This run uses the ASAP7 PDK with modified .lib files. The gates' delay, capacitance and power values were changed, so the results differ from those of the original ASAP7. The other PDK files (.lef, .gds, wire RC) are unchanged.

==> src/rtl/pipeline_ctrl_pkg.sv <==
// Shared encodings for the pipeline stall/flush controller.
// Holds the FSM state type, operand constants and the wait-counter width helper.
package pipeline_ctrl_pkg;

    typedef enum logic {
        StRun     = 1'b0,
        StMemWait = 1'b1
    } state_e;

    localparam logic [1:0] MEMOP_NONE = 2'b00;
    localparam logic [4:0] REG_ZERO   = 5'd0;

    // Wait counter never needs to hold more than latency-2; keep at least one bit.
    function automatic int unsigned cnt_width(input int unsigned lat);
        return (lat > 2) ? $clog2(lat) : 1;
    endfunction

endpackage

==> src/rtl/pipeline_stall_ctrl_if.sv <==
// Hazard inputs from the pipeline registers and stall/flush controls back to the datapath.
// master = datapath side, slave = stall controller.
interface pipeline_stall_ctrl_if #(
    parameter int unsigned CNT_W = 32
);
    logic [4:0]       ID_Rs;
    logic [4:0]       ID_Rt;
    logic             ID_UsesRt;
    logic [1:0]       EX_MemRead;
    logic [4:0]       EX_Rd;
    logic [1:0]       MEM_MemRead;
    logic [1:0]       MEM_MemWrite;
    logic             MEM_Branch;
    logic             MEM_Zero;
    logic             MEM_Jump;

    logic             PCWrite;
    logic             IF_ID_Write;
    logic             ID_EX_Bubble;
    logic             IF_ID_Flush;
    logic             ID_EX_Flush;
    logic             EX_MEM_Flush;
    logic             Freeze;
    logic             Busy;
    logic [CNT_W-1:0] StallCount;
    logic [CNT_W-1:0] FlushCount;

    modport master (
        output ID_Rs, ID_Rt, ID_UsesRt, EX_MemRead, EX_Rd,
        output MEM_MemRead, MEM_MemWrite, MEM_Branch, MEM_Zero, MEM_Jump,
        input  PCWrite, IF_ID_Write, ID_EX_Bubble, IF_ID_Flush, ID_EX_Flush, EX_MEM_Flush,
        input  Freeze, Busy, StallCount, FlushCount
    );

    modport slave (
        input  ID_Rs, ID_Rt, ID_UsesRt, EX_MemRead, EX_Rd,
        input  MEM_MemRead, MEM_MemWrite, MEM_Branch, MEM_Zero, MEM_Jump,
        output PCWrite, IF_ID_Write, ID_EX_Bubble, IF_ID_Flush, ID_EX_Flush, EX_MEM_Flush,
        output Freeze, Busy, StallCount, FlushCount
    );

endinterface

==> src/rtl/hazard_detect.sv <==
// Load-use comparator: a load in EX whose destination is read by the instruction in ID.
// Register 0 is hardwired and never creates a dependency.
module hazard_detect
    import pipeline_ctrl_pkg::*;
(
    input  logic [4:0] id_rs_i,
    input  logic [4:0] id_rt_i,
    input  logic       id_uses_rt_i,
    input  logic [1:0] ex_mem_read_i,
    input  logic [4:0] ex_rd_i,
    output logic       load_use_o
);

    logic ex_is_load;
    logic rs_match;
    logic rt_match;

    always_comb begin
        ex_is_load = (ex_mem_read_i != MEMOP_NONE) && (ex_rd_i != REG_ZERO);
        rs_match   = (ex_rd_i == id_rs_i);
        rt_match   = id_uses_rt_i && (ex_rd_i == id_rt_i);
        load_use_o = ex_is_load && (rs_match || rt_match);
    end

endmodule

==> src/rtl/pipeline_stall_ctrl.sv <==
// Central stall/flush controller: freezes the pipe for multi-cycle MEM accesses, squashes on
// taken branches/jumps resolved in MEM, bubbles on load-use, and counts stall/flush events.
module pipeline_stall_ctrl
    import pipeline_ctrl_pkg::*;
#(
    parameter int unsigned MEM_LATENCY = 2,
    parameter int unsigned CNT_W       = 32
) (
    input logic                  Clk,
    input logic                  Rst,
    pipeline_stall_ctrl_if.slave bus
);

    localparam int unsigned CntW    = cnt_width(MEM_LATENCY);
    localparam bit          Freezes = (MEM_LATENCY > 1);
    localparam logic [CntW-1:0] CntLoad = CntW'((MEM_LATENCY >= 2) ? (MEM_LATENCY - 2) : 0);

    state_e           state_q, state_d;
    logic [CntW-1:0]  cnt_q, cnt_d;
    logic [CNT_W-1:0] stall_cnt_q, stall_cnt_d;
    logic [CNT_W-1:0] flush_cnt_q, flush_cnt_d;

    logic mem_acc;
    logic take;
    logic load_use;
    logic freeze;
    logic bubble;

    hazard_detect u_hazard_detect (
        .id_rs_i       (bus.ID_Rs),
        .id_rt_i       (bus.ID_Rt),
        .id_uses_rt_i  (bus.ID_UsesRt),
        .ex_mem_read_i (bus.EX_MemRead),
        .ex_rd_i       (bus.EX_Rd),
        .load_use_o    (load_use)
    );

    always_comb begin
        mem_acc = (bus.MEM_MemRead != MEMOP_NONE) || (bus.MEM_MemWrite != MEMOP_NONE);
        take    = bus.MEM_Jump || (bus.MEM_Branch && bus.MEM_Zero);
    end

    always_ff @(posedge Clk or posedge Rst) begin
        if (Rst) begin
            state_q     <= StRun;
            cnt_q       <= '0;
            stall_cnt_q <= '0;
            flush_cnt_q <= '0;
        end else begin
            state_q     <= state_d;
            cnt_q       <= cnt_d;
            stall_cnt_q <= stall_cnt_d;
            flush_cnt_q <= flush_cnt_d;
        end
    end

    // The release cycle of MEMWAIT lets the access leave MEM, so it cannot re-trigger.
    always_comb begin
        state_d = state_q;
        cnt_d   = cnt_q;
        unique case (state_q)
            StRun: begin
                if (mem_acc && Freezes) begin
                    state_d = StMemWait;
                    cnt_d   = CntLoad;
                end
            end
            StMemWait: begin
                if (cnt_q != '0) begin
                    cnt_d = cnt_q - 1'b1;
                end else begin
                    state_d = StRun;
                end
            end
        endcase
    end

    always_comb begin
        freeze           = (state_q == StRun) ? (mem_acc && Freezes) : (cnt_q != '0);
        bubble           = 1'b0;
        bus.PCWrite      = 1'b1;
        bus.IF_ID_Write  = 1'b1;
        bus.IF_ID_Flush  = 1'b0;
        bus.ID_EX_Flush  = 1'b0;
        bus.EX_MEM_Flush = 1'b0;
        if (Rst) begin
            freeze           = 1'b0;
            bus.PCWrite      = 1'b0;
            bus.IF_ID_Write  = 1'b0;
            bus.IF_ID_Flush  = 1'b1;
            bus.ID_EX_Flush  = 1'b1;
            bus.EX_MEM_Flush = 1'b1;
        end else if (freeze) begin
            bus.PCWrite     = 1'b0;
            bus.IF_ID_Write = 1'b0;
        end else if (take) begin
            // The squashed ID instruction makes any load-use hazard irrelevant.
            bus.IF_ID_Flush  = 1'b1;
            bus.ID_EX_Flush  = 1'b1;
            bus.EX_MEM_Flush = 1'b1;
        end else if (load_use) begin
            bus.PCWrite     = 1'b0;
            bus.IF_ID_Write = 1'b0;
            bubble          = 1'b1;
        end
        bus.ID_EX_Bubble = bubble;
        bus.Freeze       = freeze;
        bus.Busy         = (state_q != StRun) && !Rst;
        bus.StallCount   = stall_cnt_q;
        bus.FlushCount   = flush_cnt_q;
    end

    always_comb begin
        stall_cnt_d = stall_cnt_q + CNT_W'(freeze || bubble);
        flush_cnt_d = flush_cnt_q + CNT_W'(take && !freeze && !Rst);
    end

endmodule

==> src/flat_wrapper.sv <==
// flat-port wrapper written by rule: the top's interface ports become plain ports
module pipeline_stall_ctrl_flat import pipeline_ctrl_pkg::*;
#(
    parameter int unsigned MEM_LATENCY = 2,
    parameter int unsigned CNT_W       = 32
)
  (Clk, Rst, bus_ID_Rs, bus_ID_Rt, bus_ID_UsesRt, bus_EX_MemRead, bus_EX_Rd, bus_MEM_MemRead, bus_MEM_MemWrite, bus_MEM_Branch, bus_MEM_Zero, bus_MEM_Jump, bus_PCWrite, bus_IF_ID_Write, bus_ID_EX_Bubble, bus_IF_ID_Flush, bus_ID_EX_Flush, bus_EX_MEM_Flush, bus_Freeze, bus_Busy, bus_StallCount, bus_FlushCount);
  pipeline_stall_ctrl_if #(.CNT_W(CNT_W)) bus_i ();
  input logic Clk;
  input logic Rst;
  input wire logic [$bits(bus_i.ID_Rs)-1:0] bus_ID_Rs;
  input wire logic [$bits(bus_i.ID_Rt)-1:0] bus_ID_Rt;
  input wire logic [$bits(bus_i.ID_UsesRt)-1:0] bus_ID_UsesRt;
  input wire logic [$bits(bus_i.EX_MemRead)-1:0] bus_EX_MemRead;
  input wire logic [$bits(bus_i.EX_Rd)-1:0] bus_EX_Rd;
  input wire logic [$bits(bus_i.MEM_MemRead)-1:0] bus_MEM_MemRead;
  input wire logic [$bits(bus_i.MEM_MemWrite)-1:0] bus_MEM_MemWrite;
  input wire logic [$bits(bus_i.MEM_Branch)-1:0] bus_MEM_Branch;
  input wire logic [$bits(bus_i.MEM_Zero)-1:0] bus_MEM_Zero;
  input wire logic [$bits(bus_i.MEM_Jump)-1:0] bus_MEM_Jump;
  output wire logic [$bits(bus_i.PCWrite)-1:0] bus_PCWrite;
  output wire logic [$bits(bus_i.IF_ID_Write)-1:0] bus_IF_ID_Write;
  output wire logic [$bits(bus_i.ID_EX_Bubble)-1:0] bus_ID_EX_Bubble;
  output wire logic [$bits(bus_i.IF_ID_Flush)-1:0] bus_IF_ID_Flush;
  output wire logic [$bits(bus_i.ID_EX_Flush)-1:0] bus_ID_EX_Flush;
  output wire logic [$bits(bus_i.EX_MEM_Flush)-1:0] bus_EX_MEM_Flush;
  output wire logic [$bits(bus_i.Freeze)-1:0] bus_Freeze;
  output wire logic [$bits(bus_i.Busy)-1:0] bus_Busy;
  output wire logic [$bits(bus_i.StallCount)-1:0] bus_StallCount;
  output wire logic [$bits(bus_i.FlushCount)-1:0] bus_FlushCount;
  assign bus_i.ID_Rs = bus_ID_Rs;
  assign bus_i.ID_Rt = bus_ID_Rt;
  assign bus_i.ID_UsesRt = bus_ID_UsesRt;
  assign bus_i.EX_MemRead = bus_EX_MemRead;
  assign bus_i.EX_Rd = bus_EX_Rd;
  assign bus_i.MEM_MemRead = bus_MEM_MemRead;
  assign bus_i.MEM_MemWrite = bus_MEM_MemWrite;
  assign bus_i.MEM_Branch = bus_MEM_Branch;
  assign bus_i.MEM_Zero = bus_MEM_Zero;
  assign bus_i.MEM_Jump = bus_MEM_Jump;
  assign bus_PCWrite = bus_i.PCWrite;
  assign bus_IF_ID_Write = bus_i.IF_ID_Write;
  assign bus_ID_EX_Bubble = bus_i.ID_EX_Bubble;
  assign bus_IF_ID_Flush = bus_i.IF_ID_Flush;
  assign bus_ID_EX_Flush = bus_i.ID_EX_Flush;
  assign bus_EX_MEM_Flush = bus_i.EX_MEM_Flush;
  assign bus_Freeze = bus_i.Freeze;
  assign bus_Busy = bus_i.Busy;
  assign bus_StallCount = bus_i.StallCount;
  assign bus_FlushCount = bus_i.FlushCount;
  pipeline_stall_ctrl #(.MEM_LATENCY(MEM_LATENCY), .CNT_W(CNT_W)) u_core (.Clk(Clk), .Rst(Rst), .bus(bus_i));
endmodule
==> config.mk <==
export PLATFORM = asap7
export DESIGN_NAME = pipeline_stall_ctrl_flat
export DESIGN_NICKNAME = d
export VERILOG_FILES = /design/src/rtl/pipeline_ctrl_pkg.sv /design/src/rtl/pipeline_stall_ctrl_if.sv /design/src/rtl/hazard_detect.sv /design/src/rtl/pipeline_stall_ctrl.sv /design/src/flat_wrapper.sv
export SDC_FILE = /design/constraint.sdc
export NUM_CORES = 1
export LEC_CHECK = 0
export ABC_AREA = 1
export ABC_CLOCK_PERIOD_IN_PS = 348
export BC_NLDM_LIB_FILES = /design/modified/asap7sc7p5t_AO_RVT_FF_nldm_211120.lib /design/modified/asap7sc7p5t_INVBUF_RVT_FF_nldm_220122.lib /design/modified/asap7sc7p5t_OA_RVT_FF_nldm_211120.lib /design/modified/asap7sc7p5t_SIMPLE_RVT_FF_nldm_211120.lib /design/modified/asap7sc7p5t_SEQ_RVT_FF_nldm_220123.lib
export BUFFER_PORTS_ARGS = -buffer_cell BUFx2_ASAP7_75t_R
export CAP_MARGIN = 20
export CELL_PAD_IN_SITES_DETAIL_PLACEMENT = 1
export CELL_PAD_IN_SITES_GLOBAL_PLACEMENT = 1
export CORE_MARGIN = 1
export CORE_UTILIZATION = 31
export CORNER = BC
export CTS_CLUSTER_DIAMETER = 30
export DETAILED_ROUTE_END_ITERATION = 8
export PLACE_DENSITY = 0.74
export SYNTH_ARGS = -nofsm -noshare
export SYNTH_HDL_FRONTEND = slang
export SYNTH_SLANG_ARGS = --single-unit
==> constraint.sdc <==
# times in ps, capacitances in fF
create_clock -name Clk -period 348 [get_ports Clk]
set_input_delay 52.2 -clock Clk [delete_from_list [all_inputs] [get_ports Clk]]
set_output_delay 52.2 -clock Clk [all_outputs]
set_load 2 [all_outputs]
==> asap7_excerpts/config.mk <==
# Excerpt of asap7/config.mk
# The design's config.mk overrides what is set with ?=.
export DONT_USE_CELLS          = *x1p*_ASAP7* *xp*_ASAP7*
export DONT_USE_CELLS          += SDF* ICG*
export IO_PLACER_H             ?= M4
export IO_PLACER_V             ?= M5
export MIN_ROUTING_LAYER       ?= M2
export MIN_CLK_ROUTING_LAYER   ?= M4
export MAX_ROUTING_LAYER       ?= M7
==> asap7_excerpts/tech.lef <==
# Excerpt of asap7/lef/asap7_tech_1x_201209.lef
LAYER M2
  TYPE ROUTING ;
  DIRECTION HORIZONTAL ;
  WIDTH 0.018 ;
  PITCH 0.045 0.036 ;
END M2
LAYER M3
  TYPE ROUTING ;
  DIRECTION VERTICAL ;
  PITCH 0.036 ;
  WIDTH 0.018 ;
END M3
LAYER M4
  TYPE ROUTING ;
  DIRECTION HORIZONTAL ;
  PITCH 0.048 ;
  WIDTH 0.024 ;
END M4
LAYER M5
  TYPE ROUTING ;
  DIRECTION VERTICAL ;
  PITCH 0.048 ;
  WIDTH 0.024 ;
END M5
LAYER M6
  TYPE ROUTING ;
  DIRECTION HORIZONTAL ;
  PITCH 0.064 ;
  WIDTH 0.032 ;
END M6
LAYER M7
  TYPE ROUTING ;
  DIRECTION VERTICAL ;
  PITCH 0.064 ;
  WIDTH 0.032 ;
  TYPE ROUTING ;
  DIRECTION VERTICAL ;
END M7
# Excerpt of asap7/lef/asap7sc7p5t_28_R_1x_220121a.lef
SITE asap7sc7p5t
  CLASS CORE ;
  SIZE 0.054 BY 0.270 ;
END asap7sc7p5t
==> asap7_excerpts/setRC.tcl <==
# Excerpt of asap7/setRC.tcl
# Resistance in kohm and capacitance in fF, per um of wire. Final timing uses extracted values instead.
set_layer_rc -layer M2 -resistance 4.62311E-02 -capacitance 1.84542E-01
set_layer_rc -layer M3 -resistance 3.63251E-02 -capacitance 1.53955E-01
set_layer_rc -layer M4 -resistance 2.03083E-02 -capacitance 1.89434E-01
set_layer_rc -layer M5 -resistance 1.93005E-02 -capacitance 1.71593E-01
set_layer_rc -layer M6 -resistance 1.18619E-02 -capacitance 1.76146E-01
set_layer_rc -layer M7 -resistance 1.25311E-02 -capacitance 1.47030E-01
set_wire_rc -signal -resistance 3.23151E-02 -capacitance 1.73323E-01
set_wire_rc -clock -resistance 5.13971E-02 -capacitance 1.44549E-01
==> asap7_excerpts/modified/cells.lib <==
/* modified .lib (not the original values) */
/* An excerpt, not the whole library; the values are the modified ones that the flow read. Cells:
   for some kinds of gate, the type with the most instances after synthesis (run 1). Some cells of
   the worst setup path after layout (run 1) are included. Some of that path's arcs have their delay
   table, with only the index points near the path's slews and loads. Of an arc's conditions, only
   those that set its delay on the path are kept. The other tables are samples, cut to their first
   index points. Units and nominal conditions, the same in each file, are given once. Other cells,
   attributes and tables are omitted. */
/* /design/modified/asap7sc7p5t_AO_RVT_FF_nldm_211120.lib (modified) */
library (asap7sc7p5t_AO_RVT_FF_nldm_211120) {
  delay_model : table_lookup;
  capacitive_load_unit (1,ff);
  leakage_power_unit : "1pW";
  time_unit : "1ps";
  voltage_unit : "1V";
  nom_voltage : 0.77;
  lu_table_template (delay_template_7x7_x1) {
    variable_1 : input_net_transition;
    variable_2 : total_output_net_capacitance;
  }
  cell (AO21x1_ASAP7_75t_R) {
    area : 0.08748;
    leakage_power () {
      value : 55.7703;
    }
    pin (Y) {
      direction : output;
      function : "(A1 * A2) + (B)";
    }
    pin (A1) {
      direction : input;
      capacitance : 0.576607;
    }
    pin (A2) {
      direction : input;
      capacitance : 0.589781;
    }
    pin (B) {
      direction : input;
      capacitance : 0.590051;
    }
  }
  cell (AOI211x1_ASAP7_75t_R) {
    area : 0.17496;
    pin (Y) {
      direction : output;
      function : "(!A1 * !B * !C) + (!A2 * !B * !C)";
      timing () {
        related_pin : "B";
        timing_sense : negative_unate;
        timing_type : combinational;
        when : "(!A1 * A2 * !C)";
        cell_fall (delay_template_7x7_x1) {
          index_1 ("5, 10, 20");
          index_2 ("0.72, 1.44");
          values ( \
            "5.95964, 7.56093", \
            "7.3655, 8.97343", \
            "9.45799, 11.498" \
          );
        }
      }
    }
    pin (A1) {
      direction : input;
      capacitance : 0.851666;
    }
    pin (A2) {
      direction : input;
      capacitance : 0.92721;
    }
    pin (B) {
      direction : input;
      capacitance : 0.906818;
    }
    pin (C) {
      direction : input;
      capacitance : 0.985502;
    }
  }
}
/* /design/modified/asap7sc7p5t_INVBUF_RVT_FF_nldm_220122.lib (modified) */
library (asap7sc7p5t_INVBUF_RVT_FF_nldm_211120) {
  lu_table_template (delay_template_7x7_x1) {
    variable_1 : input_net_transition;
    variable_2 : total_output_net_capacitance;
  }
  power_lut_template (power_template_7x7_x1) {
    variable_1 : input_transition_time;
    variable_2 : total_output_net_capacitance;
  }
  cell (BUFx2_ASAP7_75t_R) {
    area : 0.0729;
    leakage_power () {
      value : 57.4059;
    }
    pin (Y) {
      direction : output;
      function : "A";
      timing () {
        related_pin : "A";
        timing_sense : positive_unate;
        timing_type : combinational;
        cell_rise (delay_template_7x7_x1) {
          index_1 ("5, 10, 20");
          index_2 ("1.44, 2.88, 5.76");
          values ( \
            "10.5231, 12.4196, 15.7825", \
            "11.7875, 13.6792, 17.0441", \
            "14.0283, 15.9082, 19.2646" \
          );
        }
      }
    }
    pin (A) {
      direction : input;
      capacitance : 0.502027;
    }
  }
  cell (INVx1_ASAP7_75t_R) {
    area : 0.04374;
    leakage_power () {
      value : 35.5517;
    }
    pin (Y) {
      direction : output;
      function : "!A";
      timing () {
        related_pin : "A";
        timing_sense : negative_unate;
        timing_type : combinational;
        cell_rise (delay_template_7x7_x1) {
          index_1 ("5, 10");
          index_2 ("0.72, 1.44");
          values ( \
            "5.40546, 7.46082", \
            "6.94372, 9.21103" \
          );
        }
      }
      internal_power () {
        related_pin : "A";
        rise_power (power_template_7x7_x1) {
          index_1 ("5, 10");
          index_2 ("0.72, 1.44, 2.88");
          values ( \
            "0.159236, 0.163999, 0.167906", \
            "0.153317, 0.156183, 0.159084" \
          );
        }
      }
    }
    pin (A) {
      direction : input;
      capacitance : 0.492276;
    }
  }
}
/* /design/modified/asap7sc7p5t_OA_RVT_FF_nldm_211120.lib (modified) */
library (asap7sc7p5t_OA_RVT_FF_nldm_211120) {
  lu_table_template (delay_template_7x7_x1) {
    variable_1 : input_net_transition;
    variable_2 : total_output_net_capacitance;
  }
  cell (OAI21x1_ASAP7_75t_R) {
    area : 0.11664;
    leakage_power () {
      value : 54.029;
    }
    pin (Y) {
      direction : output;
      function : "(!A1 * !A2) + (!B)";
      timing () {
        related_pin : "A2";
        timing_sense : negative_unate;
        timing_type : combinational;
        cell_rise (delay_template_7x7_x1) {
          index_1 ("5, 10, 20, 40");
          index_2 ("0.72, 1.44, 2.88, 5.76");
          values ( \
            "6.55534, 8.17034, 11.3469, 17.6523", \
            "7.56537, 9.20329, 12.394, 18.7084", \
            "9.13518, 11.0061, 14.4556, 20.8011", \
            "11.4119, 13.6965, 17.6932, 24.7628" \
          );
        }
      }
    }
    pin (A1) {
      direction : input;
      capacitance : 0.929407;
    }
    pin (A2) {
      direction : input;
      capacitance : 0.80919;
    }
    pin (B) {
      direction : input;
      capacitance : 1.03417;
    }
  }
}
/* /design/modified/asap7sc7p5t_SIMPLE_RVT_FF_nldm_211120.lib (modified) */
library (asap7sc7p5t_SIMPLE_RVT_FF_nldm_250407) {
  lu_table_template (delay_template_7x7) {
    variable_1 : input_net_transition;
    variable_2 : total_output_net_capacitance;
  }
  power_lut_template (power_template_7x7) {
    variable_1 : input_transition_time;
    variable_2 : total_output_net_capacitance;
  }
  cell (AND3x1_ASAP7_75t_R) {
    area : 0.08748;
    cell_leakage_power : 66.4168;
    leakage_power () {
      value : 66.4168;
    }
    pin (Y) {
      direction : output;
      function : "(A * B * C)";
      timing () {
        related_pin : "A";
        timing_sense : positive_unate;
        timing_type : combinational;
        cell_rise (delay_template_7x7) {
          index_1 ("10, 20, 40");
          index_2 ("0.72, 1.44, 2.88");
          values ( \
            "22.1603, 25.4774, 31.1644", \
            "25.4036, 28.7382, 34.4431", \
            "29.7725, 33.1405, 38.9925" \
          );
        }
      }
    }
    pin (A) {
      direction : input;
      capacitance : 0.450792;
    }
    pin (B) {
      direction : input;
      capacitance : 0.422588;
    }
    pin (C) {
      direction : input;
      capacitance : 0.445338;
    }
  }
  cell (NAND2x1_ASAP7_75t_R) {
    area : 0.08748;
    cell_leakage_power : 54.7671;
    leakage_power () {
      value : 54.7671;
    }
    pin (Y) {
      direction : output;
      function : "(!A) + (!B)";
      timing () {
        related_pin : "A";
        timing_sense : negative_unate;
        timing_type : combinational;
        cell_rise (delay_template_7x7) {
          index_1 ("5, 10");
          index_2 ("0.72, 1.44, 2.88");
          values ( \
            "6.9019, 8.68391, 12.1479", \
            "8.36064, 10.1533, 13.6409" \
          );
        }
      }
      internal_power () {
        related_pin : "B";
        rise_power (power_template_7x7) {
          index_1 ("5, 10, 20");
          index_2 ("0.72, 1.44");
          values ( \
            "0.191654, 0.20954", \
            "0.1748, 0.190318", \
            "0.168841, 0.178125" \
          );
        }
      }
    }
    pin (A) {
      direction : input;
      capacitance : 0.755286;
    }
    pin (B) {
      direction : input;
      capacitance : 0.756385;
    }
  }
  cell (NOR2x1_ASAP7_75t_R) {
    area : 0.08748;
    cell_leakage_power : 27.5237;
    leakage_power () {
      value : 27.5237;
    }
    pin (Y) {
      direction : output;
      function : "(!A * !B)";
      timing () {
        related_pin : "A";
        timing_sense : negative_unate;
        timing_type : combinational;
        cell_rise (delay_template_7x7) {
          index_1 ("5, 10");
          index_2 ("0.72, 1.44, 2.88");
          values ( \
            "9.47291, 12.1103, 17.2688", \
            "11.1745, 13.896, 19.0803" \
          );
        }
      }
    }
    pin (A) {
      direction : input;
      capacitance : 0.904235;
    }
    pin (B) {
      direction : input;
      capacitance : 0.916478;
    }
  }
  cell (OR4x1_ASAP7_75t_R) {
    area : 0.10206;
    cell_leakage_power : 36.8767;
    leakage_power () {
      value : 36.8767;
    }
    pin (Y) {
      direction : output;
      function : "(A) + (B) + (C) + (D)";
      timing () {
        related_pin : "A";
        timing_sense : positive_unate;
        timing_type : combinational;
        cell_rise (delay_template_7x7) {
          index_1 ("5, 10, 20");
          index_2 ("0.72, 1.44, 2.88");
          values ( \
            "9.06219, 10.9333, 14.4424", \
            "10.357, 12.2304, 15.7497", \
            "12.1419, 14.0526, 17.6019" \
          );
        }
      }
    }
    pin (A) {
      direction : input;
      capacitance : 0.545252;
    }
    pin (B) {
      direction : input;
      capacitance : 0.509325;
    }
    pin (C) {
      direction : input;
      capacitance : 0.508237;
    }
    pin (D) {
      direction : input;
      capacitance : 0.523268;
    }
  }
  cell (TIEHIx1_ASAP7_75t_R) {
    area : 0.04374;
    cell_leakage_power : 0.882143;
    leakage_power () {
      value : 0.882143;
    }
    pin (H) {
      direction : output;
      function : "1";
    }
  }
  cell (XNOR2x2_ASAP7_75t_R) {
    area : 0.16038;
    pin (Y) {
      direction : output;
      function : "(A * B) + (!A * !B)";
      timing () {
        related_pin : "A";
        timing_sense : negative_unate;
        timing_type : combinational;
        when : "!B";
        cell_fall (delay_template_7x7) {
          index_1 ("10, 20, 40");
          index_2 ("1.44, 2.88, 5.76");
          values ( \
            "28.947, 31.8329, 36.5888", \
            "31.6214, 34.4947, 39.2512", \
            "35.2516, 38.1252, 42.8729" \
          );
        }
      }
    }
    pin (A) {
      direction : input;
      capacitance : 1.01731;
    }
    pin (B) {
      direction : input;
      capacitance : 0.95348;
    }
  }
  cell (XOR2x2_ASAP7_75t_R) {
    area : 0.16038;
    cell_leakage_power : 173.492;
    leakage_power () {
      value : 173.492;
    }
    pin (Y) {
      direction : output;
      function : "(A * !B) + (!A * B)";
    }
    pin (A) {
      direction : input;
      capacitance : 0.936076;
    }
    pin (B) {
      direction : input;
      capacitance : 1.01684;
    }
  }
}
/* /design/modified/asap7sc7p5t_SEQ_RVT_FF_nldm_220123.lib (modified) */
library (asap7sc7p5t_SEQ_RVT_FF_nldm_220123) {
  lu_table_template (delay_template_7x7) {
    variable_1 : input_net_transition;
    variable_2 : total_output_net_capacitance;
  }
  power_lut_template (passive_power_template_7x1) {
    variable_1 : input_transition_time;
  }
  cell (DFFASRHQNx1_ASAP7_75t_R) {
    area : 0.37908;
    leakage_power () {
      value : 188.764;
    }
    pin (QN) {
      direction : output;
      function : "IQN";
      timing () {
        related_pin : "CLK";
        timing_sense : non_unate;
        timing_type : rising_edge;
        cell_rise (delay_template_7x7) {
          index_1 ("5, 10, 20");
          index_2 ("0.72, 1.44, 2.88");
          values ( \
            "31.4023, 34.4044, 39.3596", \
            "32.6902, 35.7008, 40.6584", \
            "34.9918, 38.0028, 42.9599" \
          );
        }
      }
    }
    pin (CLK) {
      direction : input;
      capacitance : 0.518247;
      internal_power () {
        when : "(!D * !RESETN * !SETN * !QN)";
        rise_power (passive_power_template_7x1) {
          index_1 ("5, 10");
          values ( \
            "0.34119, 0.336253" \
          );
        }
      }
    }
    pin (D) {
      direction : input;
      capacitance : 0.642132;
    }
    pin (RESETN) {
      direction : input;
      capacitance : 0.826996;
    }
    pin (SETN) {
      direction : input;
      capacitance : 1.19939;
    }
    ff (IQN,IQNN) {
      clear : "!SETN";
      clocked_on : "CLK";
      next_state : "!D";
      preset : "!RESETN";
    }
  }
}
The following results are with the modified .lib, not the original.
# Yosys cells after proc, flatten, opt, wreduce, memory -nomap -nowiden
# Index checks and enable logic that the tools add are counted.
# totals
out_inout_bits,72
word_cells,47
register_bits,66
inputBits,27
# op_classes
n_reduce_logical,17
bitwise_logic,1
addsub,3
mux,19
n_eq_ne,3
# op_table
op,count
adder 32 x 1 -> 32 bit,2
2-to-1 mux 1 bit,17
equality test 5 bit,2
logical AND 1 bit,7
nonzero test 2 bit,3
nonzero test 5 bit,1
logical OR 1 bit,4
one-hot mux 1 bit (2 select lines),2
zero test 1 bit,2
"inequality test 2 x 1 -> 1 bit, second input constant",1
NOT 1 bit,1
"subtractor 1 bit, second input constant",1

# Depth between registers and ports, before layout
# Gate-level depths: netlist (run 1).
# logic_depth
ltp_word,10
mapped_depth,16

# Modules after synthesis
# Synthesis (run 1) repeated with hierarchy kept, for this count alone.
# hier_totals
hier_cells,499
hier_area_um2,65.158
# modules_own_cells
mod,n_inst,area_each_um2,seq_area_each_um2,cells_per_inst
pipeline_stall_ctrl,1,61.003,24.640,453
hazard_detect,1,4.155,0.000,46

# Least setup slack after synthesis (run 1)
# OpenSTA, ideal clock, no wires.
# synth_path
path_type,input to register
from,input Rst
to,register u_core.flush_cnt_q[27] (netlist: u_core.bus.FlushCount[27])
path_slack_ps,64.5
stages,14
n_path_buf,0
arrival_time_ps,271.2
setup_time_ps,12.3
cell_sequence,INVx2 NAND3x1 INVx2 NAND3x2 INVx4 NAND3x2 INVx5 NAND3x2 INVx5 NAND3x2 INVx3 NAND2x1 NAND2x1 INVx2
# synth_between
elab_chain_cells,5
elab_cells_between_ends,6
classes_between,1 x add/sub; 1 x mux; 4 x reduce/logical
# synth_rtl
item,line,text
start: declaration,flat_wrapper.sv:10,input logic Rst;
2-to-1 mux 1 bit,pipeline_stall_ctrl.sv:86,if (Rst) begin
zero test 1 bit,pipeline_stall_ctrl.sv:115,flush_cnt_d = flush_cnt_q + CNT_W'(take && !freeze && !Rst);
logical AND 1 bit,pipeline_stall_ctrl.sv:115,
logical AND 1 bit *,pipeline_stall_ctrl.sv:115,
adder 32 x 1 -> 32 bit *,pipeline_stall_ctrl.sv:115,
via u_core.flush_cnt_d[27],pipeline_stall_ctrl.sv:21,"logic [CNT_W-1:0] flush_cnt_q, flush_cnt_d;"
end signal: assignment,pipeline_stall_ctrl.sv:53,flush_cnt_q <= flush_cnt_d;
end: declaration,pipeline_stall_ctrl.sv:21,
# The timed path passes the listed nets; every way through them passes the cells marked *.
# A chain may end at the register's enable or synchronous reset.

# Worst setup path in the final report (run 1)
# layout_path
from,input bus_EX_Rd[3]
to,output bus_IF_ID_Write
# layout_between
elab_chain_cells,8
elab_cells_between_ends,11
classes_between,2 x eq/ne; 4 x mux; 5 x reduce/logical
# layout_rtl
item,line,text
start: declaration,flat_wrapper.sv:15,input wire logic [$bits(bus_i.EX_Rd)-1:0] bus_EX_Rd;
equality test 5 bit,hazard_detect.sv:21,rt_match = id_uses_rt_i && (ex_rd_i == id_rt_i);
logical AND 1 bit,hazard_detect.sv:21,
logical OR 1 bit,hazard_detect.sv:22,load_use_o = ex_is_load && (rs_match || rt_match);
logical AND 1 bit *,hazard_detect.sv:22,
2-to-1 mux 1 bit *,pipeline_stall_ctrl.sv:101,end else if (load_use) begin
2-to-1 mux 1 bit *,pipeline_stall_ctrl.sv:96,end else if (take) begin
2-to-1 mux 1 bit *,pipeline_stall_ctrl.sv:93,end else if (freeze) begin
2-to-1 mux 1 bit *,pipeline_stall_ctrl.sv:86,
end: declaration,flat_wrapper.sv:22,output wire logic [$bits(bus_i.IF_ID_Write)-1:0] bus_IF_ID_Write;
# Mark *: on every way between the ends. The rest lies on a longest branch, timed or not.

# The excerpt's cells in the synthesized netlist (run 1)
# synth_cell_usage
lib_cell,count,total_area_um2
INVx1,115,5.030
DFFASRHQNx1,65,24.640
NAND2x1,59,5.161
XOR2x2,29,4.651
AND3x1,29,2.537
NOR2x1,28,2.449
OAI21x1,21,2.449
OR4x1,11,1.123
AO21x1,8,0.700
XNOR2x2,4,0.642
BUFx2,3,0.219
AOI211x1,2,0.350
TIEHIx1,1,0.044
other types (17),100,13.851
total,475,63.846

# Slew, load and delay along the final worst setup path (run 1)
# Loads are pin plus wire capacitance. Wire resistance can move a delay away from a plain table lookup.
# layout_launch
path_type,input to output
port_arrival_ps,52.2
# layout_arcs
lib_cell,arc,edge_in_out,wire_delay_in_ps,input_slew_ps,fanout,load_fF,cell_delay_ps,out_arrival_ps
BUFx2,A to Y,rise to rise,0.0,0.2,3,3.53,11.8,64.0
XNOR2x2,A to Y,rise to fall,0.3,11.5,1,0.84,28.1,92.5
NAND2x1,A to Y,fall to rise,0.1,7.8,1,1.24,9.0,101.5
AOI211x1,B to Y,rise to fall,0.2,11.2,1,0.87,7.9,109.6
OAI21x1,A2 to Y,fall to rise,0.1,16.0,3,1.92,11.4,121.0
AND3x1,A to Y,rise to rise,0.1,15.5,2,1.46,27.3,148.4
BUFx2,A to Y,rise to rise,0.2,18.1,1,2.35,14.7,163.3
# layout_capture
arrival_time_ps,163.5
required_time_ps,295.8
path_slack_ps,132.3

The following results are with the modified .lib, not the original.
==> results.toml, run 1 <==
[worst_setup_path]
crit_required_ps = 296
end_kind = "output port"
arrival_ps = 164
crit_fanout = 3
cpMaxStageDelayCell = "XNOR2x2"
slowest_delay_ps = 28
cp-start-kind = "primary input"
cp_cell_sequence = "BUFx2 > XNOR2x2 > NAND2x1 > AOI211x1 > OAI21x1 > AND3x1 > BUFx2"
reg2reg_depth = 6
cp_common_cell = "BUFx2"
critPathKind = "primary input to output port"

[sta]
fin_tns_setup_ps = 0
hold_viol = 0
tightest_slew_ps = 122
rsz0062_at_grt = "false"
fmax_mhz = 4640
worst_clock_skew_ps = 2.96
slew_viol_final = 0
period_needed_ps = 216
relSlewSlack = 0.620
setup_violations = 0
fin_crit_sh = 0.620

[floorplanning]
core_um2 = 201
io-pin-count = 99
die_w_um = 16.4
start_util = 0.318
fp.dieH_um = 16.4
num_rows = 52
die_area_um2 = 267

[cells_and_area]
layout_common_cells = "INVx1 (115), BUFx2 (98), DFFASRHQNx1 (65), TIEHIx1 (65), NAND2x1 (59)"
final_cells = 755
syn2layout_area_growth_pct = 23.6
mostFrequentLayoutCell = "INVx1"
drive_above_1_share = 0.300
finalNetCount = 673
num_antenna_cells = 0

[clock_network]
numClockSinks = 65
cts_root_buf = "BUFx4"
clkTransAtPathRegs_ps = 14
clk_latency_ps = 38
ctsResizeCount = 0
clk_path_buf_depth = 2
tritoncts = "done"
htreeDepth = 3
ctsHoldBuffers = 0
cts_buffers = 9
cts_setup_buffers = 0

[pwr]
power.leakage_nw = 39.8
sequentialPowerShare = 0.405
total_power_w = 0.000841
clock_power_share = 0.242
switchingPower_w = 0.000324
combPwrFrac = 0.353
irDropWorstVdd_uv = 2160
p_sw_frac = 0.385
p_per_area_mw_per_mm2 = 10700
power.internal_w = 0.000517

[detailed_routing]
avgViaCountPerCell = 5.86
drt-initial-drc-count = 62
wl_m2_um = 545
num_vias = 4428
wirelength_mm = 1.38
wl_per_cell_um = 1.83
dr.pass1.iters = 3
wl_m3_um = 674
routed-wl-m4_um = 119
drc = 0
drtAntennaViolNets = 0

[placed_design]
dp_cells = 739
numPortBuffers = 98
gp_congestion = 0.547
hpwlAfterDp_mm = 1.15

[job]
drv_cap = 0

[synthesis]
synth_top_area_frac = 0.386
synth.distinct_cells = 30
synth_area_per_cell_um2 = 0.134
synth_area_um2 = 63.8
synth.yosys.seq_area_share = 0.386
synth.area.top_cells = "DFFASRHQNx1 (39%), NAND2x1 (8.1%), INVx1 (7.9%)"
syn_inst = 475
synth_top_cell_by_area = "DFFASRHQNx1"
synth_seq_cells = 65
ys.warnings.count = 1

[global_route]
grt_overflow_total = 0
grt_use_total = 0.0655
grt_pass1_vias = 4520
grt_pass1_wl_mm = 2.25
grt_start_max_net_pins = 54

[worst_hold_path]
hp-class = "primary input to async pin"

[run_status]
outcome = "finished, final reports clean"
## worst max-delay path: cells and delay by family
kind	cells	cell delay (ps)
and+or+nand+nor	2	36
xor gates and xnor gates	1	28
AOI/OAI and AO/OA	2	19
buffers and inverters	2	26
## worst paths after layout
check / from / to / slack [ps]
setup / recovery: bus_EX_Rd[3] / bus_IF_ID_Write / 132
hold / removal: Rst / u_core.bus.StallCount[1] / 30
setup reg to reg: u_core.bus.FlushCount[13] / u_core.bus.FlushCount[29] / 135
hold reg to reg: u_core.bus.FlushCount[10] / u_core.bus.FlushCount[10] / 33
max in group asynchronous: Rst / u_core.bus.FlushCount[4] / 238
min in group Clk: u_core.bus.FlushCount[10] / u_core.bus.FlushCount[10] / 33
## synthesized netlist by cell type
cell type	count
NAND2x2	1
INVx3	1
TIEHIx1	1
AO21x1	8
NAND3x2	10
INVx4	3
XNOR2x2	4
NAND2x1	59
XOR2x2	29
AOI211x1	2
NOR2x2	4
OR5x1	5
OR4x1	11
OR2x2	3
XOR2x1	8
DFFASRHQNx1	65
OAI21x1	21
AND2x2	10
INVx2	13
INVx1	115
INVx5	2
AND3x1	29
AND4x1	7
AOI21x1	2
NAND3x1	24
OR3x1	2
NOR2x1	28
AND5x1	1
XNOR2x1	4
BUFx2	3
## layer usage
metal / share of wire / GRT usage
M2: 0.39 / 0.144
M3: 0.49 / 0.130
M4: 0.086 / 0.0266
M5: 0.032 / 0.0202
M6: 0 / 0
M7: 0 / 0
## area by class of cell
class	instances	area [um2]
fill	1240	122
multi-input combinational	272	32.6
sequential	65	24.6
timing repair buffer	99	7.23
inverter	134	6.33
tap	104	3.03
tie	65	2.84
clock buffer	13	1.98
clock inverter	3	0.248
## kinds of logic (layout without fill, tap and decap cells)
| family | Yosys count | after routing | share of synthesized area |
|---|---|---|---|
| AOI/OAI and AO/OA | 33 | 33 | 0.0585 |
| xor gates and xnor gates | 45 | 45 | 0.116 |
| buffers and inverters | 137 | 249 | 0.103 |
| DFF | 65 | 65 | 0.386 |
| other | 1 | 65 | 0.000685 |
| and+or+nand+nor | 194 | 194 | 0.337 |
## sequential cells by signal (all words and copies together) (netlist names)
register,count
u_core.bus.FlushCount,32
u_core.bus.StallCount,32
u_core.state_q,1
## per-stage QoR
step           worst slack, ps  utilization  instance area [um2]  hold WS, ps
2_1_floorplan             64.5            -                 66.6         31.4
3_3_place_gp               110        0.382                 76.7         32.6
3_5_place_dp               105        0.382                 76.7         34.2
4_1_cts                    131        0.393                 78.9         29.1
5_1_grt                    127        0.393                 78.9         28.4
6_report                   132        0.393                 78.9         29.7
## power groups by stage
stage / registers, W / logic, W / clock network [W]
after global routing: 0.000345 / 0.000316 / 0.000216
final: 0.000341 / 0.000297 / 0.000204
after CTS: 0.000342 / 0.000301 / 0.000209
after floorplan: 0.000341 / 0.000234 / 0
after global placement: 0.000346 / 0.000296 / 0
after detailed placement: 0.000348 / 0.000299 / 0
(Power assumes the default switching activity.)
==> run 2, diff against run 1 <==
--- a/config.mk
+++ b/config.mk
@@ -5,8 +5,8 @@
 export SDC_FILE = /design/constraint.sdc
 export NUM_CORES = 1
 export LEC_CHECK = 0
-export ABC_AREA = 1
-export ABC_CLOCK_PERIOD_IN_PS = 348
+export ABC_AREA = 0
+export ABC_CLOCK_PERIOD_IN_PS = 220
 export BC_NLDM_LIB_FILES = /design/modified/asap7sc7p5t_AO_RVT_FF_nldm_211120.lib /design/modified/asap7sc7p5t_INVBUF_RVT_FF_nldm_220122.lib /design/modified/asap7sc7p5t_OA_RVT_FF_nldm_211120.lib /design/modified/asap7sc7p5t_SIMPLE_RVT_FF_nldm_211120.lib /design/modified/asap7sc7p5t_SEQ_RVT_FF_nldm_220123.lib
 export BUFFER_PORTS_ARGS = -buffer_cell BUFx2_ASAP7_75t_R
 export CAP_MARGIN = 20
==> constraint.sdc (replaced) <==
# times in ps, capacitances in fF
create_clock -name Clk -period 220 [get_ports Clk]
set_input_delay 33 -clock Clk [delete_from_list [all_inputs] [get_ports Clk]]
set_output_delay 33 -clock Clk [all_outputs]
set_load 2 [all_outputs]
The following results are with the modified .lib, not the original.
==> run 2 against run 1 <==
Clock skew down 0.60 ps; die area down 16%; first-iteration DRC count up 65%; final cell count down 17%; critical endpoint is now u_core.bus.FlushCount[29]; core utilization up 2.8 points; global-route usage down 0.23 points; non-clock buffer count up 28; highest routed layer unchanged; synthesized area down 18%; synthesized cell count down 29%; sequential share of layout area up 4.4 points; clock power up 56%; critical path type is now register to register.
==> results.toml, run 2 <==
[run_status]
outcome = "finished, final reports clean"

[sta]
worst_clock_skew_ps = 2.35
period_needed_ps = 215
setup_violations = 0
slew_viol_final = 0
relSlewSlack = 0.767
fmax_mhz = 4660
fin_crit_sh = 0.976
hold_ws_ps = 18.5
tightest_slew_ps = 74.5
rsz0062_at_grt = "true"
hold_viol = 0

[global_route]
grt_overflow_total = 0
grtUsagem3 = 0.123
use_m4 = 0.0313
grt_start_max_net_pins = 40
m2_usage = 0.128
grt_pass1_wl_mm = 1.82
grt_use_total = 0.0632
top_usage_layer = "M2"
grt_pass1_vias = 3814

[pwr]
sequentialPowerShare = 0.408
p_per_area_mw_per_mm2 = 17000
combPwrFrac = 0.321
clock_power_share = 0.271
power.internal_w = 0.000744
power.leakage_nw = 31.4
switchingPower_w = 0.000433
irDropWorstVdd_uv = 4100
p_sw_frac = 0.368

[synthesis]
ys_dominant_reg_cell = "DFFASRHQNx1"
synth_area_um2 = 52.3
synth.yosys.seq_area_share = 0.471
synth_area_per_cell_um2 = 0.154
synth_top_area_frac = 0.471
synth.area.top_cells = "DFFASRHQNx1 (47%), XNOR2x2 (19%), OR4x1 (6.2%)"
ys.warnings.count = 1
ys_async_sr_fraction = 1.00
yosysMostFrequentCell = "INVx1"
synth.distinct_cells = 25
synth_top_cell_by_area = "DFFASRHQNx1"
synth_common_cells = "INVx1 (67), DFFASRHQNx1 (65), XNOR2x2 (63), OR4x1 (32), OR3x1 (31)"
synth_seq_cells = 65
syn_inst = 339

[worst_setup_path]
worstReg2RegStart = "u_core.bus.FlushCount[11]"
crit_required_ps = 245
cp_common_cell = "OR5x1"
reg2reg_to = "u_core.bus.FlushCount[29]"
end_kind = "register"
slowest_delay_ps = 36
crit_fanout = 4
cp_cell_sequence = "OR4x1 > OR5x1 > OR5x1 > OR5x1 > OR3x1 > XNOR2x1"
cp-start-kind = "register"
arrival_ps = 240
reg2reg_depth = 6
path_buf_inv = 0
crit_family = "simple AND/OR/NAND/NOR gates"
critPathKind = "register to register"
worst-r2r-setup-slack_ps = 5
cpMaxStageDelayCell = "DFFASRHQNx1"

[cells_and_area]
num_antenna_cells = 0
multi_input_area_um2 = 23.9
finalNetCount = 557
layout_common_cells = "BUFx2 (98), INVx1 (66), DFFASRHQNx1 (65), TIEHIx1 (65), XNOR2x2 (63)"
syn2layout_area_growth_pct = 32.5
drive_above_1_share = 0.422
seq_area_um2 = 24.6
fillers = 1027
stdcell_area_um2 = 69.3
mostFrequentLayoutCell = "BUFx2"

[clock_network]
tritoncts = "done"
clk_path_buf_depth = 2
numClockSinks = 65
clkTransAtPathRegs_ps = 14
ctsHoldBuffers = 0
clk_latency_ps = 37
cts_buffers = 9
htreeDepth = 3
ctsResizeCount = 0
cts_root_buf = "BUFx4"

[floorplanning]
die_area_um2 = 225
die_w_um = 15.0
core_um2 = 164
num_rows = 47
fp.dieH_um = 15.0
io-pin-count = 99
start_util = 0.318

[detailed_routing]
wl_per_cell_um = 1.82
dr.pass1.iters = 4
wl_m3_um = 559
drt-initial-drc-count = 102
routed-wl-m4_um = 102
avgViaCountPerCell = 6.12
wirelength_mm = 1.14
drtAntennaViolNets = 0
wl_m2_um = 437
drc = 0
num_vias = 3849

[worst_hold_path]
hp-class = "primary input to async pin"

[placed_design]
gp_congestion = 0.543
place_area_um2 = 66.5
hpwlAfterDp_um = 909
numPortBuffers = 98

[job]
drv_cap = 0
-- run 2: cell types whose count changed after synthesis, moves of 10 or more --
cell and change:
XNOR2x2 +59, NAND2x1 -58, INVx1 -48, OR3x1 +29, XOR2x2 -29, AND3x1 -27, NAND3x1 -24, NOR2x1 -23
OR4x1 +21, OR5x1 +17, INVx2 -13, OAI21x1 -13, NAND3x2 -10
-- run 2: area by class of cell --
cell class | count | share of cell area
Clock inverter | 3 | 0.00631
Inverter | 67 | 0.0425
Multi-Input combinational cell | 195 | 0.345
Tie cell | 65 | 0.0410
Timing Repair Buffer | 127 | 0.141
Tap cell | 94 | 0.0396
Sequential cell | 65 | 0.356
Clock buffer | 13 | 0.0286
-- run 2: how the worst max path moves through the flow --
stage,startpoint,endpoint,slack (ps),depth (start not counted)
2_1_floorplan,u_core.bus.FlushCount[10],u_core.bus.FlushCount[31],0.9,6
3_3_place_gp,u_core.bus.FlushCount[8],u_core.bus.FlushCount[31],2,6
3_5_place_dp,u_core.bus.FlushCount[11],u_core.bus.FlushCount[31],-3,6
4_1_cts,u_core.bus.FlushCount[11],u_core.bus.FlushCount[31],2,6
5_1_grt,u_core.bus.FlushCount[11],u_core.bus.FlushCount[29],-0.4,6
6_report,u_core.bus.FlushCount[11],u_core.bus.FlushCount[29],5,6
-- run 2: routing by layer --
metal / vias up / share of wire
M4: 53 / 0.089
M7: - / 0
M1: 1449 / -
M3: 196 / 0.49
M6: 0 / 0
M2: 2151 / 0.38
M5: 0 / 0.038
-- run 2: kinds of logic (layout without fill, tap and decap cells) --
logic type      Yosys count  in the layout  share of synthesized area
simple gates            111            111                      0.210
buf+inv                  78            210                     0.0714
xor+xnor                 66             66                      0.203
flops                    65             65                      0.471
compound gates           18             18                     0.0429
other cells               1             65                   0.000836
-- run 2: metrics by stage --
stage / total power, W / worst slack (ps) / utilization / TNS (ps) / cells
finish: 0.00118 / 5.21 / 0.421 / 0 / 629
global route: 0.00123 / -0.448 / 0.421 / -0.448 / 629
CTS: 0.00119 / 1.87 / 0.420 / 0 / 627
detailed placement: 0.000871 / -3.08 / 0.404 / -5.67 / 609
global placement: 0.000864 / 1.54 / 0.404 / 0 / 609
floorplan: 0.000760 / 0.912 / - / 0 / 403
-- run 2: tightest hold or removal path, delay by kind of cell --
| kind | cells | cell delay, ps |
|---|---|---|
| buffers and inverters | 3 | 40 |
-- run 2: timing repair --
item / in CTS / in global routing
endpoints found under the setup margin: 3 / 3
endpoints found under the hold margin: 0 / 0
setup buffers: 2 / 2
pin swaps: 2 / 0
-- run 2: power by group through the flow --
stage,clock (W),sequential (W),combinational (W)
2_1_floorplan,0,0.000477,0.000284
3_3_place_gp,0,0.000488,0.000376
3_5_place_dp,0,0.000490,0.000381
4_1_cts,0.000326,0.000482,0.000383
5_1_grt,0.000341,0.000487,0.000401
6_report,0.000319,0.000481,0.000378
==> run 3, diff against run 2 <==
--- a/config.mk
+++ b/config.mk
@@ -8,7 +8,6 @@
 export ABC_AREA = 0
 export ABC_CLOCK_PERIOD_IN_PS = 220
 export BC_NLDM_LIB_FILES = /design/modified/asap7sc7p5t_AO_RVT_FF_nldm_211120.lib /design/modified/asap7sc7p5t_INVBUF_RVT_FF_nldm_220122.lib /design/modified/asap7sc7p5t_OA_RVT_FF_nldm_211120.lib /design/modified/asap7sc7p5t_SIMPLE_RVT_FF_nldm_211120.lib /design/modified/asap7sc7p5t_SEQ_RVT_FF_nldm_220123.lib
-export BUFFER_PORTS_ARGS = -buffer_cell BUFx2_ASAP7_75t_R
 export CAP_MARGIN = 20
 export CELL_PAD_IN_SITES_DETAIL_PLACEMENT = 1
 export CELL_PAD_IN_SITES_GLOBAL_PLACEMENT = 1
@@ -17,7 +16,8 @@
 export CORNER = BC
 export CTS_CLUSTER_DIAMETER = 30
 export DETAILED_ROUTE_END_ITERATION = 8
-export PLACE_DENSITY = 0.74
+export DONT_BUFFER_PORTS = 1
+export PLACE_DENSITY = 0.68
 export SYNTH_ARGS = -nofsm -noshare
 export SYNTH_HDL_FRONTEND = slang
 export SYNTH_SLANG_ARGS = --single-unit
The following results are with the modified .lib, not the original.
==> run 3 against run 2 <==
Count of clock-buffer cells in the layout fell by 3; critical path type unchanged; largest power group unchanged; core utilization fell by 5.3 points; die area did not move; final cell count down 17%.
==> results.toml, run 3 (synthesis results as in run 2) <==
[floorplanning]
die_area_um2 = 225
num_rows = 47
core_um2 = 164
io-pin-count = 99
fp.dieH_um = 15.0
start_util = 0.318
die_w_um = 15.0

[detailed_routing]
wirelength_mm = 1.09
drtAntennaViolNets = 0
drt-initial-drc-count = 58
avgViaCountPerCell = 6.46
wl_m3_um = 496
wl_m2_um = 427
drc = 0
topRoutingLayerUsed = "M5"
wl_per_cell_um = 2.08
num_vias = 3391
dr.pass1.iters = 2
routed-wl-m4_um = 120

[cells_and_area]
stdcell_area_um2 = 60.5
syn2layout_area_growth_pct = 15.7
layout_common_cells = "INVx1 (66), DFFASRHQNx1 (65), TIEHIx1 (65)"
mostFrequentLayoutCell = "INVx1"
multi_input_area_um2 = 23.9
num_antenna_cells = 0
seq_area_um2 = 24.6
fillers = 975
finalNetCount = 453
drive_above_1_share = 0.283

[clock_network]
numClockSinks = 65
tritoncts = "done"
cts_buffers = 9
cts_root_buf = "BUFx4"
ctsResizeCount = 0
clkTransAtPathRegs_ps = 13
clk_latency_ps = 38
ctsHoldBuffers = 0
clk_path_buf_depth = 2
htreeDepth = 3

[pwr]
total_power_w = 0.00104
irDropWorstVdd_uv = 4310
power.leakage_nw = 26.8
p_per_area_mw_per_mm2 = 17200

[placed_design]
place_area_um2 = 59.0
place_ws_ps = 0.125
gp_congestion = 0.571
hpwlAfterDp_um = 842
numPortBuffers = 0

[sta]
hold_viol = 0
setup_violations = 0
fmax_mhz = 4630
fin_crit_sh = 0.981
tightest_slew_ps = 86.1
fin_tns_setup_ps = 0
period_needed_ps = 216
relSlewSlack = 0.731
fin_ws_ps = 4.24
slew_viol_final = 0
rsz0062_at_grt = "false"
worst_clock_skew_ps = 2.48

[global_route]
grt_pass1_vias = 3302
grt_use_total = 0.0602
grt_pass1_wl_mm = 1.72
grt_start_max_net_pins = 34
grt_overflow_total = 0

[run_status]
outcome = "finished, final reports clean"

[worst_setup_path]
worst-r2r-setup-slack_ps = 4
arrival_ps = 241
cp-start-kind = "register"
end_kind = "register"
crit_fanout = 3
worstReg2RegStart = "u_core.bus.FlushCount[12]"
crit_required_ps = 246
critPathKind = "register to register"
reg2reg_depth = 7
reg2reg_to = "u_core.bus.FlushCount[26]"

[job]
drv_cap = 0

[worst_hold_path]
hp-class = "primary input to async pin"
run 3: cell types whose count changed in the layout (fill, tap and decap cells not counted), sizes merged:
cell / change
CKINVDC: -1
INV: +4
BUF: -107
run 3: metrics by stage:
stage / utilization / hold slack, ps / std cells
after floorplan: - / 30.8 / 403
after global placement: 0.359 / 32.8 / 508
after detailed placement: 0.359 / 33.2 / 508
after CTS: 0.368 / 9.69 / 525
after global routing: 0.368 / 7.04 / 525
final: 0.368 / 7.39 / 525
run 3: where the power goes:
group	total, W	switching, W	internal (W)
Sequential	0.000477	0.0000549	0.000422
Combinational	0.000331	0.000189	0.000142
Clock	0.000235	0.000160	0.0000752
Total	0.00104	0.000404	0.000639
run 3: worst max-delay path, stage by stage (launching register included):
cell and delay, ps:
DFFASRHQNx1 36, OR4x1 29, OR5x1 32, BUFx3 12, OR5x1 30, OR2x2 18
OR4x1 24, XNOR2x2 23
run 3: worst max path at each step:
| stage | startpoint | end | depth (start not counted) |
|---|---|---|---|
| floorplan | u_core.bus.FlushCount[10] | u_core.bus.FlushCount[31] | 6 |
| global placement | u_core.bus.FlushCount[8] | u_core.bus.FlushCount[31] | 6 |
| detailed placement | u_core.bus.FlushCount[8] | u_core.bus.FlushCount[29] | 6 |
| CTS | u_core.bus.FlushCount[8] | u_core.bus.FlushCount[26] | 7 |
| global route | u_core.bus.FlushCount[12] | u_core.bus.FlushCount[26] | 7 |
| finish | u_core.bus.FlushCount[12] | u_core.bus.FlushCount[26] | 7 |
run 3: area by class of cell:
cell class,instances,area share
Clock inverter,6,0.00626
Inverter,67,0.0487
Clock buffer,10,0.0169
Timing Repair Buffer,23,0.0342
Multi-Input combinational cell,195,0.395
Sequential cell,65,0.407
Tie cell,65,0.0470
Tap cell,94,0.0453
run 3: timing repair:
item	CTS	global route
pin swaps	1	3
setup endpoints to repair	2	2
hold endpoints to repair	0	0
setup buffers	1	0
run 3: layer usage:
metal,global-route usage,vias up
M7,0,-
M6,0,0
M5,0.0244,0
M4,0.0346,53
M3,0.110,192
M2,0.129,1905
M1,-,1241
